<file path="src/rtl/timer_pkg.sv">
// Shared types and limits for the programmable interval timer bank.
package timer_pkg;

  typedef enum logic {T_IDLE, T_RUN} tstate_t;
  typedef enum logic {M_PERIODIC, M_ONESHOT} tmode_t;

  localparam int NCH_MAX = 16;

endpackage

</file>
<file path="src/rtl/timer_channel.sv">
// One interval timer: start/stop FSM, tick-gated counter, latched terminal/mode
// and a sticky expiry flag.
module timer_channel
  import timer_pkg::*;
#(
  parameter int WIDTH = 32
) (
  input  logic             clk,
  input  logic             reset,
  input  logic             tick_en,
  input  logic             start,
  input  logic             stop,
  input  logic             mode,
  input  logic [WIDTH-1:0] term,
  input  logic             irq_clr,
  output logic [WIDTH-1:0] count,
  output logic             running,
  output logic             expired,
  output logic             irq_pend
);

  tstate_t          state;
  tmode_t           mode_q;
  logic [WIDTH-1:0] term_q;
  logic             hit;

  // A terminal hit only counts when no start/stop is competing for the same edge.
  assign hit     = (state == T_RUN) && tick_en && (count == term_q) && !start && !stop;
  assign running = (state == T_RUN);

  always_ff @(posedge clk) begin
    if (reset) begin
      state   <= T_IDLE;
      mode_q  <= M_PERIODIC;
      term_q  <= '0;
      count   <= '0;
      expired <= 1'b0;
    end else begin
      expired <= 1'b0;
      if (stop) begin
        state <= T_IDLE;
        count <= '0;
      end else if (start) begin
        term_q <= term;
        mode_q <= tmode_t'(mode);
        count  <= '0;
        state  <= T_RUN;
      end else if (hit) begin
        count   <= '0;
        expired <= 1'b1;
        if (mode_q == M_ONESHOT) state <= T_IDLE;
      end else if (state == T_RUN && tick_en) begin
        count <= count + WIDTH'(1);
      end
    end
  end

  // Setting the pending flag takes priority over a simultaneous clear.
  always_ff @(posedge clk) begin
    if (reset)        irq_pend <= 1'b0;
    else if (hit)     irq_pend <= 1'b1;
    else if (irq_clr) irq_pend <= 1'b0;
  end

endmodule

</file>
<file path="src/rtl/timer_bank.sv">
// Bank of NCH independent interval timers sharing one prescaler strobe;
// unpacks per-channel controls, packs results and forms the combined irq.
module timer_bank
  import timer_pkg::*;
#(
  parameter int NCH   = 4,
  parameter int WIDTH = 32
) (
  input  logic                 clk,
  input  logic                 reset,
  input  logic                 tick_en,
  input  logic [NCH-1:0]       start,
  input  logic [NCH-1:0]       stop,
  input  logic [NCH-1:0]       mode,
  input  logic [NCH*WIDTH-1:0] term,
  input  logic [NCH-1:0]       irq_en,
  input  logic [NCH-1:0]       irq_clr,
  output logic [NCH*WIDTH-1:0] count,
  output logic [NCH-1:0]       running,
  output logic [NCH-1:0]       expired,
  output logic [NCH-1:0]       irq_pend,
  output logic                 irq
);

  for (genvar i = 0; i < NCH; i++) begin : g_ch
    timer_channel #(.WIDTH(WIDTH)) u_ch (
      .clk      (clk),
      .reset    (reset),
      .tick_en  (tick_en),
      .start    (start[i]),
      .stop     (stop[i]),
      .mode     (mode[i]),
      .term     (term[i*WIDTH +: WIDTH]),
      .irq_clr  (irq_clr[i]),
      .count    (count[i*WIDTH +: WIDTH]),
      .running  (running[i]),
      .expired  (expired[i]),
      .irq_pend (irq_pend[i])
    );
  end

  assign irq = |(irq_pend & irq_en);

endmodule

</file>
<file path="config.mk">
export PLATFORM = asap7
export DESIGN_NAME = timer_bank
export DESIGN_NICKNAME = d
export VERILOG_FILES = /design/src/rtl/timer_pkg.sv /design/src/rtl/timer_channel.sv /design/src/rtl/timer_bank.sv
export SDC_FILE = /design/constraint.sdc
export NUM_CORES = 1
export LEC_CHECK = 0
export ABC_AREA = 1
export BUFFER_PORTS_ARGS = -buffer_cell BUFx2_ASAP7_75t_R
export CAP_MARGIN = 10
export CORE_ASPECT_RATIO = 0.75
export CORE_MARGIN = 1
export CORE_UTILIZATION = 52
export CORNER = BC
export DETAILED_ROUTE_END_ITERATION = 12
export PLACE_DENSITY = 0.86
export SYNTH_ARGS = -nofsm -noshare
export SYNTH_HDL_FRONTEND = slang
export SYNTH_SLANG_ARGS = --single-unit
</file>
<file path="constraint.sdc">
# times in ps, capacitances in fF
create_clock -name clk -period 650 [get_ports clk]
set_input_delay 130 -clock clk [delete_from_list [all_inputs] [get_ports clk]]
set_output_delay 130 -clock clk [all_outputs]
set_load 10 [all_outputs]
</file>
==> results.sh <==
export IMPL_via_per_inst=7.609
export IMPL_ctsResizeCount=0
export IMPL_cpMostUsedCell="NOR2x1"
export IMPL_arrival_ps=409
export IMPL_r2r_end="g_ch[1].u_ch.count[23]"
export IMPL_yosys_area_top_type="DFFHQNx1"
export IMPL_synth_cells=2036
export IMPL_clock_skew_ps=5.878
export IMPL_clock_root_buffer="BUFx8"
export IMPL_grt_total_usage_pct=11.98
export IMPL_grt_remaining_overflow=0
export IMPL_hold_start="g_ch[2].u_ch.irq_pend"
export IMPL_min_period_over_period_pct=55.40
export IMPL_syn2layout_area_growth_pct=9.853
export IMPL_ys_ff_latch=272
export IMPL_max_cap_violations=0
export IMPL_cts_max_path_buffers=3
export IMPL_drive_gt1_share_pct=31.58
export IMPL_p_leak_nw=175.3
export IMPL_n_antenna_cell=0
export IMPL_finalHoldViolations=0
export IMPL_ctsHoldBuffers=0
export IMPL_grt_max_degree=80
export IMPL_drt_initial_drc_count=416
export IMPL_drc=0
export IMPL_combPwrFrac_pct=15.4
export IMPL_worstHoldPathType="reg -> reg"
export IMPL_crit_chain="BUFx2, INVx4, NOR2x1, AND3x1, INVx1, NOR2x1, NAND2x1, INVx1, NAND2x1, XOR2x2, NOR2x1"
export IMPL_reg2reg_slack_ps=370
export IMPL_power_density_mw_per_mm2=4875
export IMPL_synthTopCellsByArea="DFFHQNx1 (32%), NAND2x1 (13%), NOR2x1 (9.0%), OA211x2 (6.3%), XOR2x2 (4.9%)"
export IMPL_wl_mm=5.841
export IMPL_crit_family="simple AND/OR/NAND/NOR gates"
export IMPL_synth_compound_area_share_pct=14.05
export IMPL_num_vias=18280
export IMPL_yosysWarnings=1
export IMPL_switching_share_pct=26.21
export IMPL_rsz0062_at_grt="no"
export IMPL_max_stage_delay_ps=62
export IMPL_port_buffers=291
export IMPL_p_int_mw=0.9734
export IMPL_r2r_start="g_ch[1].u_ch.count[7]"
export IMPL_final_nets=2408
export IMPL_slew_violations=0
export IMPL_reg2regPathDepth=10
export IMPL_start_kind="input port"
export IMPL_place_gp_congestion=0.6487
export IMPL_start_util_pct=52.78
export IMPL_design_portCount=292
export IMPL_cts_tree="built"
export IMPL_htreeDepth=1
export IMPL_status="finished, final reports clean"
export IMPL_final_setup_viol_count=0
export IMPL_pwr_share_clk_pct=32.9
export IMPL_dp_final_hpwl_mm=4.692
export IMPL_fp_dieW_um=27.13
export IMPL_hold_path_depth=2
export IMPL_critPathMaxFanout=23
export IMPL_synth_comb_area_leader="simple AND/OR/NAND/NOR gates"
export IMPL_peakVddDrop_uv=2321
export IMPL_syn_num_nets=2187
export IMPL_synth_xor_area_share_pct=7.551
export IMPL_synthSimpleGateAreaFrac_pct=38.39
export IMPL_first_global_vias=16670
export IMPL_postCtsSetupBuffers=0
export IMPL_dr_pass1_iters=6
export IMPL_core_sq_um=466.8
export IMPL_grt_pass1_wl_mm=8.791
export IMPL_p_seq_share_pct=51.6
export IMPL_synth_fa_ha_area_share_pct=0
export IMPL_cts_made_buffers=15
export IMPL_crit_slowest_cell="NOR2x1"
export IMPL_end_kind="register"
export IMPL_path_clk_slew_ps=14
export IMPL_critPathBufInv=4
export IMPL_worstMarginPinSlew_ps=234.4
export IMPL_wire_per_inst_um=2.432
export IMPL_final_common_cell="NAND2x1"
export IMPL_synth_top_cell_area_share_pct=32.19
export IMPL_fmax_mhz=2777
export IMPL_finalWorstSetupSlack_ps=289.9
export IMPL_drt_antenna_violating_nets=0
export IMPL_clock_sinks=272
export IMPL_die_h_um=20.85
export IMPL_final_cell_mix="NAND2x1 (356), BUFx2 (294), DFFHQNx1 (272), NOR2x1 (254), INVx1 (241)"
export IMPL_fin_cells=2402
export IMPL_synth_avg_cell_area_sq_um=0.1210
export IMPL_max_slew_margin_pct=26.74
export IMPL_fin_crit_ps=360.1
export IMPL_rows=69
export IMPL_fin_setup_tns_ps=0
export IMPL_dp_slack_ps=224.4
export IMPL_ys_seq_area_share_pct=32.19
export IMPL_dpl_cell_count=2378
export IMPL_crit_type="in -> reg"
export IMPL_synth_cell_types=37
export IMPL_power_switching_mw=0.3459
export IMPL_clock_latency_ps=66
export IMPL_die_area_sq_um=565.8
export IMPL_worstPathRequired_ps=698
export IMPL_hold_end="g_ch[2].u_ch.irq_pend"
export IMPL_synth_cell_area_sq_um=246.4
-- final cells by class --
class                   instances  area [sq um]
fillers                      2229         196.1
well taps                     138         4.024
multi-input cells            1403         148.0
flip-flops and latches        272         79.32
clock buffers                  21         5.059
clock inverters                 3        0.2187
repair buffers                296         21.77
inverters                     269         12.23
-- flip-flops by register name, summed over array words and instances (netlist names) --
name	cells
g_ch.u_ch.running	4
g_ch.u_ch.irq_pend	4
g_ch.u_ch.expired	4
g_ch.u_ch.count	128
g_ch.u_ch.mode_q	4
g_ch.u_ch.term_q	128
-- worst max-delay path by stage --
stage / start / to / slack [ps] / depth (start not counted)
CTS: tick_en / g_ch[0].u_ch.count[28] / 296 / 10
detailed placement: tick_en / g_ch[0].u_ch.count[28] / 224 / 10
global placement: tick_en / g_ch[3].u_ch.count[24] / 221 / 12
finish: tick_en / g_ch[0].u_ch.count[11] / 290 / 11
global route: tick_en / g_ch[0].u_ch.count[5] / 280 / 10
floorplan: irq_en[2] / irq / 328 / 2
-- worst reg2reg max path, stage delays in order, from the launching register on --
cell and delay [ps]:
DFFHQNx1 54, INVx2 17, NAND2x1 10, AND2x2 16, NAND2x1 10, NOR2x1 10, NAND2x1 11, NOR2x1 15
AOI21x1 49, INVx3 47, AOI21x1 26
-- metrics by stage --
| step | util (%) | power, mW | hold slack [ps] | instance area (sq um) |
|---|---|---|---|---|
| finish | 57.98 | 1.319 | 43.19 | 270.7 |
| global route | 57.98 | 1.346 | 45.00 | 270.7 |
| CTS | 57.98 | 1.322 | 43.42 | 270.7 |
| detailed placement | 56.85 | 0.9029 | 42.82 | 265.4 |
| global placement | 56.81 | 0.9005 | 43.56 | 265.2 |
| floorplan | - | 0.8621 | 41.73 | 246.4 |
-- Yosys cell counts --
cell	n
NAND2x1	360
DFFHQNx1	272
NOR2x1	254
INVx1	242
OA211x2	134
AND3x1	113
BUFx2	79
XOR2x2	76
NAND3x1	59
AND2x2	57
AO21x1	52
NOR3x1	50
AOI21x1	40
XNOR2x2	40
AND4x1	39
OA21x2	31
OAI21x1	31
INVx2	24
OR2x2	21
OR4x1	14
BUFx3	10
AOI22x1	6
OR3x1	6
AO22x1	5
AND5x1	3
AOI211x1	3
BUFx6f	2
INVx3	2
OA22x2	2
OAI22x1	2
AO221x1	1
AOI221x1	1
BUFx4f	1
INVx4	1
NAND2x2	1
NOR2x2	1
OR5x1	1
-- power groups by stage --
stage	clock, mW	sequential (mW)	combinational, mW
floorplan	0	0.697	0.165
global placement	0	0.702	0.199
detailed placement	0	0.702	0.201
CTS	0.437	0.682	0.202
global route	0.453	0.682	0.211
finish	0.435	0.681	0.204
-- logic make-up after synthesis --
logic type	Yosys count
compound gates	308
xor+xnor	116
buf+inv	361
flops	272
simple gates	979
-- metal layers --
layer,vias to the layer above,global-route usage [%],routed length (um)
M1,7004,-,-
M2,9661,28.74,2195
M3,1391,23.12,2640
M4,222,4.111,779
M5,0,2.485,225
M6,0,0,0
M7,-,0,0
Note: power is estimated with default switching activity, not from simulation.
